## src/rtl/datapath_seq_pkg.sv

```systemverilog
// Shared types and constants for the sequenced datapath.
package datapath_seq_pkg;

  typedef enum logic [2:0] {
    OP_MOV  = 3'd0,
    OP_ADD  = 3'd1,
    OP_SUB  = 3'd2,
    OP_CMP  = 3'd3,
    OP_AND  = 3'd4,
    OP_MVN  = 3'd5,
    OP_MUL  = 3'd6,
    OP_MOV7 = 3'd7   // reserved encoding, behaves as MOV
  } opcode_e;

  localparam logic [1:0] SH_NONE = 2'b00;
  localparam logic [1:0] SH_LSL1 = 2'b01;
  localparam logic [1:0] SH_LSR1 = 2'b10;
  localparam logic [1:0] SH_ASR1 = 2'b11;

  typedef enum logic [2:0] {
    S_IDLE = 3'd0,
    S_RD_A = 3'd1,
    S_RD_B = 3'd2,
    S_EXEC = 3'd3,
    S_MUL  = 3'd4,
    S_WB   = 3'd5
  } state_e;

  // status = {N,Z,V,C}
  localparam int ST_N = 3;
  localparam int ST_Z = 2;
  localparam int ST_V = 1;
  localparam int ST_C = 0;

  // MOV-class ops take only the B operand; A is forced to zero.
  function automatic logic is_mov_like(input opcode_e op);
    return (op == OP_MOV) || (op == OP_MVN) || (op == OP_MOV7);
  endfunction

endpackage

```

## src/rtl/datapath_seq_regfile.sv

```systemverilog
// Register file: two write ports (port A wins on collision), one operand
// read port and one debug read port, both combinational.
module regfile_param #(
  parameter int DW   = 16,
  parameter int NREG = 8,
  parameter int AW   = $clog2(NREG)
) (
  input  logic          clk,
  input  logic          rst_n,
  input  logic          wa_en,
  input  logic [AW-1:0] wa_addr,
  input  logic [DW-1:0] wa_data,
  input  logic          wb_en,
  input  logic [AW-1:0] wb_addr,
  input  logic [DW-1:0] wb_data,
  input  logic [AW-1:0] rd_addr,
  output logic [DW-1:0] rd_data,
  input  logic [AW-1:0] dbg_addr,
  output logic [DW-1:0] dbg_data
);

  logic [NREG-1:0][DW-1:0] regs;

  function automatic logic in_rng(input logic [AW-1:0] a);
    return int'(a) < NREG;
  endfunction

  // Low-priority port first so the high-priority write lands last.
  always_ff @(posedge clk) begin
    if (!rst_n) begin
      regs <= '0;
    end else begin
      if (wb_en && in_rng(wb_addr)) regs[wb_addr] <= wb_data;
      if (wa_en && in_rng(wa_addr)) regs[wa_addr] <= wa_data;
    end
  end

  // Out-of-range indices read as zero.
  always_comb begin
    rd_data  = in_rng(rd_addr)  ? regs[rd_addr]  : '0;
    dbg_data = in_rng(dbg_addr) ? regs[dbg_addr] : '0;
  end

endmodule

```

## src/rtl/datapath_seq.sv

```systemverilog
// Multi-cycle register/ALU datapath: fetch A, fetch B, execute (or
// iterative shift-add multiply), write back.
module datapath_seq
  import datapath_seq_pkg::*;
#(
  parameter int DW   = 16,
  parameter int NREG = 8,
  parameter int AW   = $clog2(NREG)
) (
  input  logic          clk,
  input  logic          rst_n,
  input  logic          op_valid,
  output logic          op_ready,
  input  logic [2:0]    opcode,
  input  logic [AW-1:0] rd,
  input  logic [AW-1:0] rn,
  input  logic [AW-1:0] rm,
  input  logic [1:0]    shift,
  input  logic          use_imm,
  input  logic [DW-1:0] imm,
  input  logic          write_en,
  input  logic          ext_we,
  input  logic [AW-1:0] ext_addr,
  input  logic [DW-1:0] ext_data,
  input  logic [AW-1:0] dbg_addr,
  output logic [DW-1:0] dbg_data,
  output logic          done,
  output logic [DW-1:0] result,
  output logic [3:0]    status
);

  localparam int CW = $clog2(DW + 1);

  typedef struct packed {
    opcode_e       opcode;
    logic [AW-1:0] rd;
    logic [AW-1:0] rn;
    logic [AW-1:0] rm;
    logic [1:0]    shift;
    logic          use_imm;
    logic [DW-1:0] imm;
    logic          write_en;
  } op_req_t;

  state_e        state_q, state_d;
  op_req_t       op_q;
  logic [DW-1:0] a_q, b_q, c_q;
  logic [3:0]    st_q;
  logic [CW-1:0] cnt_q;
  logic          done_q;

  logic          accept, mul_last, wb_we;
  logic [AW-1:0] rf_raddr;
  logic [DW-1:0] rf_rdata;
  logic [DW-1:0] b_sh, aop, bop, alu_c, mul_acc;
  logic [DW:0]   add_w, sub_w;
  logic          alu_v, alu_cy;

  assign op_ready = (state_q == S_IDLE);
  assign accept   = op_valid && op_ready;
  assign mul_last = (cnt_q == CW'(DW - 1));
  assign wb_we    = (state_q == S_WB) && op_q.write_en && (op_q.opcode != OP_CMP);
  assign rf_raddr = (state_q == S_RD_A) ? op_q.rn : op_q.rm;
  assign done     = done_q;
  assign result   = c_q;
  assign status   = st_q;

  regfile_param #(.DW(DW), .NREG(NREG), .AW(AW)) u_rf (
    .clk      (clk),
    .rst_n    (rst_n),
    .wa_en    (wb_we),
    .wa_addr  (op_q.rd),
    .wa_data  (c_q),
    .wb_en    (ext_we),
    .wb_addr  (ext_addr),
    .wb_data  (ext_data),
    .rd_addr  (rf_raddr),
    .rd_data  (rf_rdata),
    .dbg_addr (dbg_addr),
    .dbg_data (dbg_data)
  );

  // State register.
  always_ff @(posedge clk) begin
    if (!rst_n) state_q <= S_IDLE;
    else        state_q <= state_d;
  end

  // Next-state sequencing.
  always_comb begin
    state_d = state_q;
    case (state_q)
      S_IDLE:  if (accept) state_d = S_RD_A;
      S_RD_A:  state_d = S_RD_B;
      S_RD_B:  state_d = S_EXEC;
      S_EXEC:  state_d = (op_q.opcode == OP_MUL) ? S_MUL : S_WB;
      S_MUL:   if (mul_last) state_d = S_WB;
      S_WB:    state_d = S_IDLE;
      default: state_d = S_IDLE;
    endcase
  end

  // Operand shaping, ALU and one multiply step.
  always_comb begin
    case (op_q.shift)
      SH_LSL1: b_sh = {b_q[DW-2:0], 1'b0};
      SH_LSR1: b_sh = {1'b0, b_q[DW-1:1]};
      SH_ASR1: b_sh = {b_q[DW-1], b_q[DW-1:1]};
      default: b_sh = b_q;
    endcase
    bop   = op_q.use_imm ? op_q.imm : b_sh;
    aop   = is_mov_like(op_q.opcode) ? '0 : a_q;
    add_w = {1'b0, aop} + {1'b0, bop};
    // carry-out of a + ~b + 1 is the not-borrow flag
    sub_w = {1'b0, aop} + {1'b0, ~bop} + (DW+1)'(1);
    alu_c  = bop;
    alu_v  = 1'b0;
    alu_cy = 1'b0;
    case (op_q.opcode)
      OP_ADD: begin
        alu_c  = add_w[DW-1:0];
        alu_cy = add_w[DW];
        alu_v  = (aop[DW-1] == bop[DW-1]) && (add_w[DW-1] != aop[DW-1]);
      end
      OP_SUB, OP_CMP: begin
        alu_c  = sub_w[DW-1:0];
        alu_cy = sub_w[DW];
        alu_v  = (aop[DW-1] != bop[DW-1]) && (sub_w[DW-1] != aop[DW-1]);
      end
      OP_AND:  alu_c = aop & bop;
      OP_MVN:  alu_c = ~bop;
      default: alu_c = bop;
    endcase
    mul_acc = c_q + (b_q[0] ? a_q : '0);
  end

  // Operation capture, operand/result registers, multiply iteration, done.
  always_ff @(posedge clk) begin
    if (!rst_n) begin
      op_q   <= '0;
      a_q    <= '0;
      b_q    <= '0;
      c_q    <= '0;
      st_q   <= '0;
      cnt_q  <= '0;
      done_q <= 1'b0;
    end else begin
      if (accept) begin
        op_q.opcode   <= opcode_e'(opcode);
        op_q.rd       <= rd;
        op_q.rn       <= rn;
        op_q.rm       <= rm;
        op_q.shift    <= shift;
        op_q.use_imm  <= use_imm;
        op_q.imm      <= imm;
        op_q.write_en <= write_en;
      end
      case (state_q)
        S_RD_A: a_q <= rf_rdata;
        S_RD_B: b_q <= rf_rdata;
        S_EXEC: begin
          if (op_q.opcode == OP_MUL) begin
            // a_q becomes the multiplicand, b_q the multiplier
            c_q   <= '0;
            b_q   <= bop;
            cnt_q <= '0;
          end else begin
            c_q        <= alu_c;
            st_q[ST_N] <= alu_c[DW-1];
            st_q[ST_Z] <= (alu_c == '0);
            st_q[ST_V] <= alu_v;
            st_q[ST_C] <= alu_cy;
          end
        end
        S_MUL: begin
          c_q   <= mul_acc;
          a_q   <= {a_q[DW-2:0], 1'b0};
          b_q   <= {1'b0, b_q[DW-1:1]};
          cnt_q <= cnt_q + CW'(1);
          if (mul_last) begin
            st_q[ST_N] <= mul_acc[DW-1];
            st_q[ST_Z] <= (mul_acc == '0);
            st_q[ST_V] <= 1'b0;
            st_q[ST_C] <= 1'b0;
          end
        end
        default: ;
      endcase
      done_q <= (state_d == S_WB);
    end
  end

endmodule

```

## config.mk

```make
export PLATFORM = ihp-sg13g2
export DESIGN_NAME = datapath_seq
export DESIGN_NICKNAME = d
export VERILOG_FILES = /design/src/rtl/datapath_seq_pkg.sv /design/src/rtl/datapath_seq_regfile.sv /design/src/rtl/datapath_seq.sv
export SDC_FILE = /design/constraint.sdc
export NUM_CORES = 1
export LEC_CHECK = 0
export BUFFER_PORTS_ARGS = -buffer_cell sg13g2_buf_4
export CAP_MARGIN = 20
export CORE_AREA = 24 24 347 350
export CTS_CLUSTER_SIZE = 6
export DETAILED_ROUTE_END_ITERATION = 8
export DIE_AREA = 0 0 371 374
export PLACE_DENSITY = 0.55
export SLEW_MARGIN = 20
export SYNTH_ARGS = -nofsm -noshare
export SYNTH_HDL_FRONTEND = slang
export SYNTH_SLANG_ARGS = --single-unit
```

## constraint.sdc

```tcl
create_clock -name clk -period 6.18 [get_ports clk]
set_input_delay 1.236 -clock clk [delete_from_list [all_inputs] [get_ports clk]]
set_output_delay 1.236 -clock clk [all_outputs]
set_load 0.1 [all_outputs]
```

==> report_table.html, run 1 <==
<table>
<tr><th>Metric</th><th>Value</th></tr>
<tr><th colspan="2">Timing</th></tr>
<tr><td>Period Utilization, post-route</td><td>0.644</td></tr>
<tr><td>Setup Total Neg Slack</td><td>0 ns</td></tr>
<tr><td>Final setup violating endpoints</td><td>0</td></tr>
<tr><td>Number of failing hold endpoints at the final stage</td><td>0</td></tr>
<tr><td>Highest Clock Rate</td><td>251 MHz</td></tr>
<tr><td>Fin Clk Skew</td><td>0.0145 ns</td></tr>
<tr><td>Number of max-fanout violations in the final report</td><td>0</td></tr>
<tr><td>Transition time at the pin with the least slew margin</td><td>0.727 ns</td></tr>
<tr><td>Min Clock Period, post-route</td><td>3.98 ns</td></tr>
<tr><td>Worst hold slack across all endpoints</td><td>0.286 ns</td></tr>
<tr><td>Slew Limit Headroom</td><td>0.710</td></tr>
<tr><td>RSZ-0062 raised after global routing</td><td>no</td></tr>
<tr><td>Final Max Tran Viols</td><td>0</td></tr>
<tr><th colspan="2">Final layout</th></tr>
<tr><td>Footprint of the multi-input gates</td><td>19300 um2</td></tr>
<tr><td>Layout overhead on the synthesized area</td><td>13.2%</td></tr>
<tr><td>Layout fillers</td><td>6729</td></tr>
<tr><td>Final cell count without fillers</td><td>2636</td></tr>
<tr><td>Diodes inserted</td><td>0</td></tr>
<tr><td>Commonest non-fill, non-tap cells in the layout</td><td>317 x sg13g2_nor2_1, 254 x sg13g2_buf_1, 221 x sg13g2_dfrbpq_1, 221 x sg13g2_tiehi, 210 x sg13g2_a21oi_1</td></tr>
<tr><td>Layout cell share with drive strength beyond 1</td><td>0.0596</td></tr>
<tr><td>Post-route standard cell area excluding fillers</td><td>37500 um2</td></tr>
<tr><td>Final net count</td><td>2692</td></tr>
<tr><td>Commonest non-fill, non-tap cell in the layout</td><td>sg13g2_nor2_1</td></tr>
<tr><td>Area of all sequential standard cells</td><td>10800 um2</td></tr>
<tr><th colspan="2">Detailed routing</th></tr>
<tr><td>Amount of wire on Metal4 after detailed routing</td><td>4540 um</td></tr>
<tr><td>Antenna-violating nets left</td><td>0</td></tr>
<tr><td>Total routed wire length on the Metal2 layer</td><td>46700 um</td></tr>
<tr><td>Average wire length per cell after detail routing</td><td>35.3 um</td></tr>
<tr><td>First drt pass iteration count</td><td>5</td></tr>
<tr><td>Metal3 Wirelength</td><td>41800 um</td></tr>
<tr><td>Number of vias after detailed routing</td><td>17.9k</td></tr>
<tr><td>Number of violations reported at the end of detailed-routing iteration 0</td><td>1180</td></tr>
<tr><td>Via density</td><td>6.78</td></tr>
<tr><td>WL final</td><td>93100 um</td></tr>
<tr><td>DRC violations left</td><td>0</td></tr>
<tr><th colspan="2">Clocking</th></tr>
<tr><td>Number of sinks driven by the clock tree</td><td>221</td></tr>
<tr><td>Maximum number of buffers from clock root to sink</td><td>3</td></tr>
<tr><td>Clk root buf</td><td>sg13g2_buf_16</td></tr>
<tr><td>CTS buffer count</td><td>46</td></tr>
<tr><td>TritonCTS clock tree</td><td>built</td></tr>
<tr><td>Count of cells resized by post-cts repair</td><td>0</td></tr>
<tr><td>Clock input transition at the sequential cells of the worst setup and hold paths</td><td>0.02 ns</td></tr>
<tr><td>Clock insertion delay at the later pin of the skew report</td><td>0.28 ns</td></tr>
<tr><td>Total setup buffers inserted after CTS</td><td>0</td></tr>
<tr><td>Total number of H-tree levels</td><td>3</td></tr>
<tr><td>CTS Hold Bufs</td><td>0</td></tr>
<tr><th colspan="2">Setup path</th></tr>
<tr><td>Nature of the critical path startpoint</td><td>input port</td></tr>
<tr><td>Sort of element at the end of the critical path</td><td>primary output</td></tr>
<tr><td>Critical setup path kind</td><td>in2out</td></tr>
<tr><td>Worst-path maximum fanout</td><td>8</td></tr>
<tr><td>Arrival time reported for the critical path endpoint</td><td>2.74 ns</td></tr>
<tr><td>Critical Path RT</td><td>4.94 ns</td></tr>
<tr><th colspan="2">Global route</th></tr>
<tr><td>Global-route usage over all layers</td><td>0.0860</td></tr>
<tr><td>Vias in the first global route</td><td>17.4k</td></tr>
<tr><td>Overflow left after global routing</td><td>0</td></tr>
<tr><td>Maximum number of pins on one net before global-route repair</td><td>9</td></tr>
<tr><td>Number of antenna violations at the first check in global routing</td><td>0</td></tr>
<tr><td>Global-route wire length before repair</td><td>136000 um</td></tr>
<tr><th colspan="2">Power and ir drop</th></tr>
<tr><td>Worst VDD drop</td><td>3.61 mV</td></tr>
<tr><td>Total leakage power</td><td>4300 nW</td></tr>
<tr><td>Total Power</td><td>4.49 mW</td></tr>
<tr><td>PD cells</td><td>120 nW/um2</td></tr>
<tr><th colspan="2">Logic synthesis</th></tr>
<tr><td>Portion of netlist area occupied by mux cells</td><td>0.164</td></tr>
<tr><td>Complex-gate fraction of the synthesized area</td><td>0.147</td></tr>
<tr><td>Portion of synthesized cell area occupied by the leading cell type</td><td>0.327</td></tr>
<tr><td>Number of synthesized register bits</td><td>221</td></tr>
<tr><td>Number of standard cells after synthesis</td><td>2342</td></tr>
<tr><td>Area of the mapped netlist</td><td>33100 um2</td></tr>
<tr><td>Combinational family with the most area after synthesis</td><td>simple AND/OR/NAND/NOR gates</td></tr>
<tr><td>Largest cells by area after synthesis</td><td>sg13g2_dfrbpq_1 33%, sg13g2_mux2_1 8.8%, sg13g2_mux4_1 7.6%, sg13g2_nor2_1 7.0%, sg13g2_buf_1 6.2%</td></tr>
<tr><td>Yosys warning total</td><td>1</td></tr>
<tr><td>Sequential fraction of the synthesis area</td><td>0.327</td></tr>
<tr><td>Mean instance size in the synthesized netlist</td><td>14.1 um2</td></tr>
<tr><td>Most used flip-flop cell after synthesis</td><td>sg13g2_dfrbpq_1</td></tr>
<tr><td>Simple-gate area share of the yosys netlist</td><td>0.251</td></tr>
<tr><td>Synth unique cells</td><td>39</td></tr>
<tr><td>Parity-gate share of the synthesized area counting xor and xnor cells</td><td>0.0224</td></tr>
<tr><td>Leading area contributor after synthesis</td><td>sg13g2_dfrbpq_1</td></tr>
<tr><th colspan="2">Floorplanning</th></tr>
<tr><td>Die extent in y</td><td>374 um</td></tr>
<tr><td>Initial Util</td><td>0.319</td></tr>
<tr><td>Count of boundary I/O pins</td><td>96</td></tr>
<tr><td>Die Width</td><td>371 um</td></tr>
<tr><td>Well Taps</td><td>0</td></tr>
<tr><td>DIE AREA</td><td>139000 um2</td></tr>
<tr><td>Placeable Area</td><td>104000 um2</td></tr>
<tr><td>Number of placement rows</td><td>85</td></tr>
<tr><th colspan="2">Run status</th></tr>
<tr><td>Run status</td><td>complete, no violations</td></tr>
<tr><th colspan="2">Placement</th></tr>
<tr><td>Placed wire-length estimate after detailed placement</td><td>73800 um</td></tr>
<tr><td>Port Buffers</td><td>95</td></tr>
<tr><td>Cell total after placement</td><td>2586</td></tr>
<tr><td>Area after DPL</td><td>35200 um2</td></tr>
<tr><td>Gpl congestion</td><td>0.520</td></tr>
<tr><th colspan="2">Flow run</th></tr>
<tr><td>MaxCap Viol Count</td><td>0</td></tr>
<tr><th colspan="2">Worst hold path</th></tr>
<tr><td>Path category of the worst min-delay check</td><td>reg2reg</td></tr>
</table>
[path summary, 6_finish.rpt]
kind         cells after the start  slack [ns]             startpoint                       to
min                              2        0.29  cnt_q[4]$_SDFFE_PN0P_    cnt_q[4]$_SDFFE_PN0P_
min reg2reg                      2        0.29  cnt_q[4]$_SDFFE_PN0P_    cnt_q[4]$_SDFFE_PN0P_
max                              7        2.20            dbg_addr[2]              dbg_data[8]
max reg2reg                     20        2.24  op_q[18]$_SDFFE_PN0P_  result[14]$_SDFFE_PN0P_
[Yosys cell counts, types with 51 or more instances]
| cell | number |
|---|---|
| sg13g2_mux2_1 | 160 |
| sg13g2_mux4_1 | 66 |
| sg13g2_nand3_1 | 51 |
| sg13g2_buf_1 | 281 |
| sg13g2_o21ai_1 | 135 |
| sg13g2_dfrbpq_1 | 221 |
| sg13g2_nor2b_1 | 51 |
| sg13g2_and2_1 | 60 |
| sg13g2_a22oi_1 | 63 |
| sg13g2_nor3_1 | 182 |
| sg13g2_a21oi_1 | 210 |
| sg13g2_nand2_1 | 199 |
| sg13g2_nor2_1 | 317 |
[power breakdown]
group,switching (mW),internal [mW]
Clock,0.544,1.15
Sequential,0.0353,2.00
Combinational,0.438,0.310
[metal layers]
layer	track usage	share of wire
Metal2	0.210	0.50
Metal3	0.139	0.45
Metal4	0.00206	0.049
Metal5	0	0.00026
[logic make-up (layout without fill, tap and decap cells)]
kind of cell,after synthesis,in the layout
compound gates,483,483
xor+xnor,51,51
buf+inv,373,447
flops,221,221
mux,226,226
other cells,1,221
simple gates,987,987
[final cells by class]
| type | count | area share |
|---|---|---|
| Tie cell | 221 | 0.0428 |
| Clock buffer | 49 | 0.0593 |
| Inverter | 48 | 0.00702 |
| Multi-Input combinational cell | 1747 | 0.516 |
| Clock inverter | 1 | 0.000145 |
| Sequential cell | 221 | 0.289 |
| Timing Repair Buffer | 349 | 0.0860 |
[per-stage QoR]
stage	utilization	setup WS (ns)
after floorplan	-	2.55
after global placement	0.340	2.22
after detailed placement	0.340	2.22
after CTS	0.362	2.21
after global routing	0.362	1.98
final	0.362	2.20
[registers in the layout (all words and copies together) (netlist names)]
register   cells
op_q          32
result        16
b_q           16
done           1
u_rf.regs    128
status         4
cnt_q          5
a_q           16
state_q        3
[worst max-delay path: stages]
cell and delay, ns:
sg13g2_buf_4 0.12, sg13g2_buf_1 0.21, sg13g2_buf_1 0.22, sg13g2_buf_1 0.32, sg13g2_mux4_1 0.31, sg13g2_mux2_1 0.16, sg13g2_buf_4 0.16
Note: power is estimated with default switching activity, not from simulation.
==> inputs of run 2 (changes only) <==
- PLACE_DENSITY: 0.55 -> 0.57
- clock period: 6.18 -> 3.65 ns (I/O delays scaled with it)
==> run 2 against run 1 <==
  * Hold slack better by 0.0017 ns
  * Sequential share of layout area decreased by 0.14 points
  * Non-clock buffer count rose by 20
  * Die area unchanged
  * Largest power group unchanged
==> report_table.html, run 2 (synthesis results as in run 1) <==
<table>
<tr><th>Metric</th><th>Value</th></tr>
<tr><th colspan="2">Run status</th></tr>
<tr><td>Run status</td><td>complete, no violations</td></tr>
<tr><th colspan="2">Global route</th></tr>
<tr><td>Number of antenna violations at the first check in global routing</td><td>0</td></tr>
<tr><td>Vias in the first global route</td><td>17.7k</td></tr>
<tr><td>Maximum number of pins on one net before global-route repair</td><td>9</td></tr>
<tr><td>Global-route wire length before repair</td><td>139000 um</td></tr>
<tr><td>Global-route usage over all layers</td><td>0.0878</td></tr>
<tr><td>Overflow left after global routing</td><td>0</td></tr>
<tr><th colspan="2">Floorplanning</th></tr>
<tr><td>DIE AREA</td><td>139000 um2</td></tr>
<tr><td>Initial Util</td><td>0.319</td></tr>
<tr><td>Die extent in y</td><td>374 um</td></tr>
<tr><td>Placeable Area</td><td>104000 um2</td></tr>
<tr><td>Count of boundary I/O pins</td><td>96</td></tr>
<tr><td>Well Taps</td><td>0</td></tr>
<tr><td>Die Width</td><td>371 um</td></tr>
<tr><td>Number of placement rows</td><td>85</td></tr>
<tr><th colspan="2">Timing</th></tr>
<tr><td>Number of failing hold endpoints at the final stage</td><td>0</td></tr>
<tr><td>Final setup violating endpoints</td><td>0</td></tr>
<tr><td>RSZ-0062 raised after global routing</td><td>no</td></tr>
<tr><td>Highest Clock Rate</td><td>294 MHz</td></tr>
<tr><td>Worst hold slack across all endpoints</td><td>0.288 ns</td></tr>
<tr><td>Number of max-fanout violations in the final report</td><td>0</td></tr>
<tr><td>Slew Limit Headroom</td><td>0.615</td></tr>
<tr><td>Setup Total Neg Slack</td><td>0 ns</td></tr>
<tr><td>Period Utilization, post-route</td><td>0.932</td></tr>
<tr><td>Final Max Tran Viols</td><td>0</td></tr>
<tr><td>Post-route worst setup slack</td><td>0.249 ns</td></tr>
<tr><td>Min Clock Period, post-route</td><td>3.40 ns</td></tr>
<tr><td>Fin Clk Skew</td><td>0.0183 ns</td></tr>
<tr><td>Transition time at the pin with the least slew margin</td><td>0.966 ns</td></tr>
<tr><th colspan="2">Setup path</th></tr>
<tr><td>Reg2reg end</td><td>status[2]$_SDFFE_PN0P_</td></tr>
<tr><td>Worst-path maximum fanout</td><td>8</td></tr>
<tr><td>Critical setup path kind</td><td>reg2reg</td></tr>
<tr><td>Critical Path RT</td><td>3.81 ns</td></tr>
<tr><td>Critical path buffers and inverters</td><td>3</td></tr>
<tr><td>Sort of element at the end of the critical path</td><td>register</td></tr>
<tr><td>Nature of the critical path startpoint</td><td>register</td></tr>
<tr><td>Arrival time reported for the critical path endpoint</td><td>3.56 ns</td></tr>
<tr><td>Critical path, cell by cell</td><td>buf_8, buf_2, a21oi_1, o21ai_1, buf_1, a22oi_1, o21ai_1, nand2_1, a221oi_1, and3_1, a21oi_2, a221oi_1, a221oi_1, a21oi_2, a21oi_1, nor3_2, mux2_1, a21oi_2, nand4_1, nand2_1</td></tr>
<tr><td>Worst R2R Setup Slack</td><td>0.25 ns</td></tr>
<tr><td>Cell count of the worst reg-to-reg path</td><td>20</td></tr>
<tr><td>Crit path largest cell delay</td><td>0.28 ns</td></tr>
<tr><td>Worst flop-to-flop path startpoint</td><td>op_q[17]$_SDFFE_PN0P_</td></tr>
<tr><td>Master of the slowest instance on the critical path</td><td>sg13g2_dfrbpq_1</td></tr>
<tr><td>Crit path max-delay family</td><td>compound AO/OA/AOI/OAI gates</td></tr>
<tr><th colspan="2">Clocking</th></tr>
<tr><td>Clk root buf</td><td>sg13g2_buf_16</td></tr>
<tr><td>Maximum number of buffers from clock root to sink</td><td>3</td></tr>
<tr><td>Total number of H-tree levels</td><td>3</td></tr>
<tr><td>Clock insertion delay at the later pin of the skew report</td><td>0.28 ns</td></tr>
<tr><td>CTS buffer count</td><td>46</td></tr>
<tr><td>Count of cells resized by post-cts repair</td><td>0</td></tr>
<tr><td>Clock input transition at the sequential cells of the worst setup and hold paths</td><td>0.03 ns</td></tr>
<tr><td>TritonCTS clock tree</td><td>built</td></tr>
<tr><td>Number of sinks driven by the clock tree</td><td>221</td></tr>
<tr><th colspan="2">Final layout</th></tr>
<tr><td>Largest registers</td><td>u_rf.regs: 128 flops, op_q: 32 flops</td></tr>
<tr><td>Layout overhead on the synthesized area</td><td>13.8%</td></tr>
<tr><td>Final cell count without fillers</td><td>2656</td></tr>
<tr><td>Register ranked first by flip-flop count</td><td>u_rf.regs</td></tr>
<tr><td>Final net count</td><td>2712</td></tr>
<tr><td>Layout cell share with drive strength beyond 1</td><td>0.0617</td></tr>
<tr><td>Post-route standard cell area excluding fillers</td><td>37700 um2</td></tr>
<tr><td>Diodes inserted</td><td>0</td></tr>
<tr><td>Commonest non-fill, non-tap cells in the layout</td><td>317 x sg13g2_nor2_1, 267 x sg13g2_buf_1, 221 x sg13g2_dfrbpq_1, 221 x sg13g2_tiehi, 210 x sg13g2_a21oi_1</td></tr>
<tr><td>Final standard cell utilization of the core</td><td>0.363</td></tr>
<tr><td>Flip-flop count of the largest register after layout</td><td>128</td></tr>
<tr><td>Commonest non-fill, non-tap cell in the layout</td><td>sg13g2_nor2_1</td></tr>
<tr><th colspan="2">Detailed routing</th></tr>
<tr><td>Number of violations reported at the end of detailed-routing iteration 0</td><td>1149</td></tr>
<tr><td>Antenna-violating nets left</td><td>0</td></tr>
<tr><td>Via density</td><td>6.80</td></tr>
<tr><td>DRC violations left</td><td>0</td></tr>
<tr><td>Number of vias after detailed routing</td><td>18.1k</td></tr>
<tr><td>WL final</td><td>94700 um</td></tr>
<tr><td>First drt pass iteration count</td><td>5</td></tr>
<tr><td>Average wire length per cell after detail routing</td><td>35.7 um</td></tr>
<tr><th colspan="2">Placement</th></tr>
<tr><td>Placed wire-length estimate after detailed placement</td><td>74300 um</td></tr>
<tr><td>Area after DPL</td><td>35400 um2</td></tr>
<tr><td>Gpl congestion</td><td>0.512</td></tr>
<tr><td>Port Buffers</td><td>95</td></tr>
<tr><td>Pre-CTS setup slack</td><td>0.263 ns</td></tr>
<tr><td>Cell total after placement</td><td>2600</td></tr>
<tr><th colspan="2">Power and ir drop</th></tr>
<tr><td>PD cells</td><td>202 nW/um2</td></tr>
<tr><td>Total leakage power</td><td>4270 nW</td></tr>
<tr><td>Total Power</td><td>7.61 mW</td></tr>
<tr><td>Worst VDD drop</td><td>4.43 mV</td></tr>
<tr><th colspan="2">Worst hold path</th></tr>
<tr><td>Hold Path Origin</td><td>cnt_q[4]$_SDFFE_PN0P_</td></tr>
<tr><td>Path category of the worst min-delay check</td><td>reg2reg</td></tr>
<tr><td>Worst Hold Endpoint</td><td>cnt_q[4]$_SDFFE_PN0P_</td></tr>
<tr><td>Hold Path Cell Cnt</td><td>2</td></tr>
<tr><th colspan="2">Flow run</th></tr>
<tr><td>MaxCap Viol Count</td><td>0</td></tr>
</table>
run 2: cell count changes in the layout (fill, tap and decap cells not counted), sizes merged:
| cell | delta |
|---|---|
| buf | +20 |
run 2: report_power, final:
| part | total, mW | switching (mW) | internal, mW |
|---|---|---|---|
| logic | 1.28 | 0.750 | 0.533 |
| registers | 3.45 | 0.0597 | 3.39 |
| clock network | 2.87 | 0.919 | 1.95 |
| total | 7.61 | 1.73 | 5.88 |
run 2: how the worst max path moves through the flow:
stage	startpoint	to	slack [ns]	cells after the start
3_5_place_dp	op_q[17]$_SDFFE_PN0P_	status[2]$_SDFFE_PN0P_	0.26	19
6_report	op_q[17]$_SDFFE_PN0P_	status[2]$_SDFFE_PN0P_	0.25	20
5_1_grt	op_q[17]$_SDFFE_PN0P_	result[14]$_SDFFE_PN0P_	0.009	22
2_1_floorplan	result[0]$_SDFFE_PN0P_	status[2]$_SDFFE_PN0P_	0.71	23
4_1_cts	op_q[17]$_SDFFE_PN0P_	status[2]$_SDFFE_PN0P_	0.25	19
3_3_place_gp	op_q[17]$_SDFFE_PN0P_	status[1]$_SDFFE_PN0P_	0.32	19
run 2: what timing repair did:
item | 4_1_cts | 5_1_grt
setup buffers | 0 | 6
endpoints found under the setup margin | 0 | 8
hold buffers | 0 | 0
run 2: area by class of cell:
cell class / count / area (um2)
multi-input cells: 1747 / 19300
clock buffers: 49 / 2220
fillers: 6778 / 66000
repair buffers: 369 / 3400
flip-flops and latches: 221 / 10800
clock inverters: 1 / 5.44
tie cells: 221 / 1600
inverters: 48 / 263
run 2: routing by layer:
metal	global-route usage	wire, um
Metal2	0.211	46300
Metal3	0.142	42900
Metal4	0.00528	5420
Metal5	0	114
run 2: worst reg2reg max path, stage by stage (launching register included):
cell	delay, ns
sg13g2_dfrbpq_1	0.28
sg13g2_buf_8	0.13
sg13g2_buf_2	0.08
sg13g2_a21oi_1	0.04
sg13g2_o21ai_1	0.08
sg13g2_buf_1	0.19
sg13g2_a22oi_1	0.15
sg13g2_o21ai_1	0.19
sg13g2_nand2_1	0.10
sg13g2_a221oi_1	0.22
sg13g2_and3_1	0.18
sg13g2_a21oi_2	0.10
sg13g2_a221oi_1	0.27
sg13g2_a221oi_1	0.23
sg13g2_a21oi_2	0.16
sg13g2_a21oi_1	0.12
sg13g2_nor3_2	0.25
sg13g2_mux2_1	0.23
sg13g2_a21oi_2	0.10
sg13g2_nand4_1	0.14
sg13g2_nand2_1	0.05
==> inputs of run 3 (changes only) <==
- clock period: 3.65 -> 2.95 ns (I/O delays scaled with it)
==> run 3 against run 2 <==
  * The flow now finishes with violations (setup timing)
  * Maximum frequency is 12% higher
  * Flip-flop and latch count did not move
  * Setup slack worse by 0.34 ns
  * Global-route usage fell by 0.058 points
  * Register-to-register slack worse by 0.34 ns
  * Combinational power is 35% higher
  * First-iteration DRC count up 6.5%
  * Via count grew 2.0%
  * Sequential power up 24%
  * Sequential share of layout area is 0.90 points lower
  * Count of clock-buffer cells in the layout is the same
  * Largest power group unchanged
==> report_table.html, run 3 (synthesis results as in run 1) <==
<table>
<tr><th>Metric</th><th>Value</th></tr>
<tr><th colspan="2">Run status</th></tr>
<tr><td>Run status</td><td>complete, but fails checks</td></tr>
<tr><td>Violated checks</td><td>setup timing</td></tr>
<tr><th colspan="2">Final layout</th></tr>
<tr><td>Final net count</td><td>2839</td></tr>
<tr><td>Largest registers</td><td>u_rf.regs: 128 flops, op_q: 32 flops</td></tr>
<tr><td>Layout cell share with drive strength beyond 1</td><td>0.0848</td></tr>
<tr><td>Commonest non-fill, non-tap cell in the layout</td><td>sg13g2_buf_1</td></tr>
<tr><td>Register ranked first by flip-flop count</td><td>u_rf.regs</td></tr>
<tr><td>Commonest non-fill, non-tap cells in the layout</td><td>346 x sg13g2_buf_1, 315 x sg13g2_nor2_1, 221 x sg13g2_tiehi</td></tr>
<tr><td>Final cell count without fillers</td><td>2783</td></tr>
<tr><td>Flip-flop count of the largest register after layout</td><td>128</td></tr>
<tr><td>Layout overhead on the synthesized area</td><td>17.5%</td></tr>
<tr><td>Diodes inserted</td><td>0</td></tr>
<tr><th colspan="2">Detailed routing</th></tr>
<tr><td>Metal3 Wirelength</td><td>43200 um</td></tr>
<tr><td>Number of vias after detailed routing</td><td>18.4k</td></tr>
<tr><td>Number of violations reported at the end of detailed-routing iteration 0</td><td>1224</td></tr>
<tr><td>First drt pass iteration count</td><td>6</td></tr>
<tr><td>Antenna-violating nets left</td><td>0</td></tr>
<tr><td>DRC violations left</td><td>0</td></tr>
<tr><td>WL final</td><td>95200 um</td></tr>
<tr><td>Average wire length per cell after detail routing</td><td>34.2 um</td></tr>
<tr><td>Via density</td><td>6.62</td></tr>
<tr><td>Total routed wire length on the Metal2 layer</td><td>46400 um</td></tr>
<tr><td>Amount of wire on Metal4 after detailed routing</td><td>5360 um</td></tr>
<tr><th colspan="2">Setup path</th></tr>
<tr><td>Critical path, cell by cell</td><td>buf_8, nor2_2, nand3_1, buf_2, a221oi_1, or3_1, nand4_1, a22oi_1, o21ai_1, buf_1, a21oi_2, a221oi_1, buf_2, a221oi_1, buf_2, a21oi_2, buf_2, buf_1, and4_1, nor4_2, and4_1, nor3_1, o21ai_1, and2_1</td></tr>
<tr><td>Critical Path RT</td><td>3.11 ns</td></tr>
<tr><td>Worst-path maximum fanout</td><td>5</td></tr>
<tr><td>Master of the slowest instance on the critical path</td><td>sg13g2_dfrbpq_2</td></tr>
<tr><td>Cell count of the worst reg-to-reg path</td><td>24</td></tr>
<tr><td>Nature of the critical path startpoint</td><td>register</td></tr>
<tr><td>Worst flop-to-flop path startpoint</td><td>op_q[17]$_SDFFE_PN0P_</td></tr>
<tr><td>Arrival time reported for the critical path endpoint</td><td>3.20 ns</td></tr>
<tr><td>Worst R2R Setup Slack</td><td>-0.1 ns</td></tr>
<tr><td>Launching element of the worst setup path</td><td>op_q[17]$_SDFFE_PN0P_</td></tr>
<tr><td>Critical setup path kind</td><td>reg2reg</td></tr>
<tr><td>Most frequent cell on the critical path</td><td>sg13g2_buf_2</td></tr>
<tr><td>Crit path largest cell delay</td><td>0.20 ns</td></tr>
<tr><td>Sort of element at the end of the critical path</td><td>register</td></tr>
<tr><td>Capturing element of the worst setup path</td><td>result[13]$_SDFFE_PN0P_</td></tr>
<tr><td>Reg2reg end</td><td>result[13]$_SDFFE_PN0P_</td></tr>
<tr><th colspan="2">Floorplanning</th></tr>
<tr><td>Die Width</td><td>371 um</td></tr>
<tr><td>Well Taps</td><td>0</td></tr>
<tr><td>Die extent in y</td><td>374 um</td></tr>
<tr><td>Count of boundary I/O pins</td><td>96</td></tr>
<tr><td>DIE AREA</td><td>139000 um2</td></tr>
<tr><td>Placeable Area</td><td>104000 um2</td></tr>
<tr><td>Initial Util</td><td>0.319</td></tr>
<tr><td>Number of placement rows</td><td>85</td></tr>
<tr><th colspan="2">Placement</th></tr>
<tr><td>Gpl congestion</td><td>0.514</td></tr>
<tr><td>Port Buffers</td><td>95</td></tr>
<tr><td>Placed wire-length estimate after detailed placement</td><td>75500 um</td></tr>
<tr><td>Pre-CTS setup slack</td><td>-0.0876 ns</td></tr>
<tr><td>Cell total after placement</td><td>2697</td></tr>
<tr><th colspan="2">Global route</th></tr>
<tr><td>Global-route usage over all layers</td><td>0.0873</td></tr>
<tr><td>Overflow left after global routing</td><td>0</td></tr>
<tr><td>Maximum number of pins on one net before global-route repair</td><td>9</td></tr>
<tr><td>Number of antenna violations at the first check in global routing</td><td>0</td></tr>
<tr><td>Vias in the first global route</td><td>18.1k</td></tr>
<tr><td>Global-route wire length before repair</td><td>138000 um</td></tr>
<tr><th colspan="2">Power and ir drop</th></tr>
<tr><td>Switching share of power</td><td>0.228</td></tr>
<tr><td>Internal power</td><td>7.36 mW</td></tr>
<tr><td>Part of the power in the clock network</td><td>0.372</td></tr>
<tr><td>Total leakage power</td><td>4220 nW</td></tr>
<tr><td>Total Power</td><td>9.55 mW</td></tr>
<tr><td>Net switching power of the design</td><td>2.18 mW</td></tr>
<tr><td>Worst VDD drop</td><td>14.9 mV</td></tr>
<tr><td>Sequential power share</td><td>0.447</td></tr>
<tr><td>Combinational group share of total power</td><td>0.181</td></tr>
<tr><td>PD cells</td><td>246 nW/um2</td></tr>
<tr><th colspan="2">Timing</th></tr>
<tr><td>RSZ-0062 raised after global routing</td><td>yes</td></tr>
<tr><td>Post-route worst setup slack</td><td>-0.0959 ns</td></tr>
<tr><td>Period Utilization, post-route</td><td>1.03</td></tr>
<tr><td>Worst hold slack across all endpoints</td><td>0.289 ns</td></tr>
<tr><td>Fin Clk Skew</td><td>0.00784 ns</td></tr>
<tr><td>Setup Total Neg Slack</td><td>-0.247 ns</td></tr>
<tr><td>Slew Limit Headroom</td><td>0.751</td></tr>
<tr><td>Highest Clock Rate</td><td>328 MHz</td></tr>
<tr><td>Final Max Tran Viols</td><td>0</td></tr>
<tr><td>Min Clock Period, post-route</td><td>3.05 ns</td></tr>
<tr><td>Final setup violating endpoints</td><td>5</td></tr>
<tr><td>Transition time at the pin with the least slew margin</td><td>0.625 ns</td></tr>
<tr><td>Number of max-fanout violations in the final report</td><td>0</td></tr>
<tr><td>Number of failing hold endpoints at the final stage</td><td>0</td></tr>
<tr><th colspan="2">Clocking</th></tr>
<tr><td>Number of sinks driven by the clock tree</td><td>221</td></tr>
<tr><td>Clock insertion delay at the later pin of the skew report</td><td>0.28 ns</td></tr>
<tr><td>Clock input transition at the sequential cells of the worst setup and hold paths</td><td>0.02 ns</td></tr>
<tr><td>Clk root buf</td><td>sg13g2_buf_16</td></tr>
<tr><td>CTS buffer count</td><td>46</td></tr>
<tr><td>Maximum number of buffers from clock root to sink</td><td>3</td></tr>
<tr><td>TritonCTS clock tree</td><td>built</td></tr>
<tr><td>Total number of H-tree levels</td><td>3</td></tr>
<tr><th colspan="2">Worst hold path</th></tr>
<tr><td>Path category of the worst min-delay check</td><td>reg2reg</td></tr>
<tr><th colspan="2">Flow run</th></tr>
<tr><td>MaxCap Viol Count</td><td>0</td></tr>
</table>
## run 3: cell count changes in the layout (fill, tap and decap cells not counted), moves of 3 or more
cell	delta
sg13g2_buf_1	+79
sg13g2_buf_2	+41
sg13g2_a21oi_1	-8
sg13g2_a21oi_2	+8
sg13g2_buf_8	+6
sg13g2_nor4_1	-4
sg13g2_nor4_2	+4
sg13g2_nor3_1	-3
sg13g2_nor3_2	+3
## run 3: through the flow
stage	util	area (um2)
after detailed placement	0.349	36200
after global routing	0.375	38900
after global placement	0.349	36200
after CTS	0.372	38500
after floorplan	-	34700
final	0.375	38900
## run 3: timing repair
action | CTS | global route
gates resized for setup | 8 | 34
setup buffers | 11 | 27
pin swaps | 11 | 46
setup endpoints to repair | 7 | 10
hold buffers | 0 | 0
## run 3: cell type report
type / instances / area [um2]
Clock inverter: 1 / 5.44
Multi-Input combinational cell: 1747 / 19500
Fill cell: 6679 / 64700
Clock buffer: 49 / 2220
Sequential cell: 221 / 10800
Timing Repair Buffer: 496 / 4500
Inverter: 48 / 263
Tie cell: 221 / 1600
## run 3: power groups by stage
| stage | sequential (mW) | combinational, mW | clock (mW) |
|---|---|---|---|
| global placement | 4.29 | 1.62 | 0 |
| finish | 4.27 | 1.73 | 3.55 |
| detailed placement | 4.30 | 1.63 | 0 |
| global route | 4.28 | 1.86 | 3.68 |
| CTS | 4.27 | 1.66 | 3.55 |
| floorplan | 4.29 | 1.20 | 0 |
## run 3: per-layer routing
| metal | up-vias | part of all wire | track usage |
|---|---|---|---|
| Metal4 | 12 | 0.056 | 0.00543 |
| Metal3 | 717 | 0.45 | 0.143 |
| Metal2 | 8691 | 0.49 | 0.207 |
| Metal5 | - | 0.0021 | 0.000392 |
| Metal1 | 9003 | - | - |
## run 3: worst max-delay path: cells and delay by family (launching register included)
| kind | cells | cell delay, ns |
|---|---|---|
| AND/OR/NAND/NOR | 9 | 1.06 |
| AO/OA/AOI/OAI | 8 | 0.92 |
| buffers and inverters | 7 | 0.75 |
| flip-flops | 1 | 0.20 |
## run 3: worst min path at each step
stage                          start                     to  slack, ns  depth (start not counted)
3_5_place_dp   cnt_q[4]$_SDFFE_PN0P_  cnt_q[4]$_SDFFE_PN0P_       0.29                          2
2_1_floorplan  cnt_q[4]$_SDFFE_PN0P_  cnt_q[4]$_SDFFE_PN0P_       0.27                          2
3_3_place_gp   cnt_q[4]$_SDFFE_PN0P_  cnt_q[4]$_SDFFE_PN0P_       0.29                          2
4_1_cts        cnt_q[4]$_SDFFE_PN0P_  cnt_q[4]$_SDFFE_PN0P_       0.30                          2
6_report       cnt_q[4]$_SDFFE_PN0P_  cnt_q[4]$_SDFFE_PN0P_       0.29                          2
5_1_grt        cnt_q[4]$_SDFFE_PN0P_  cnt_q[4]$_SDFFE_PN0P_       0.31                          2
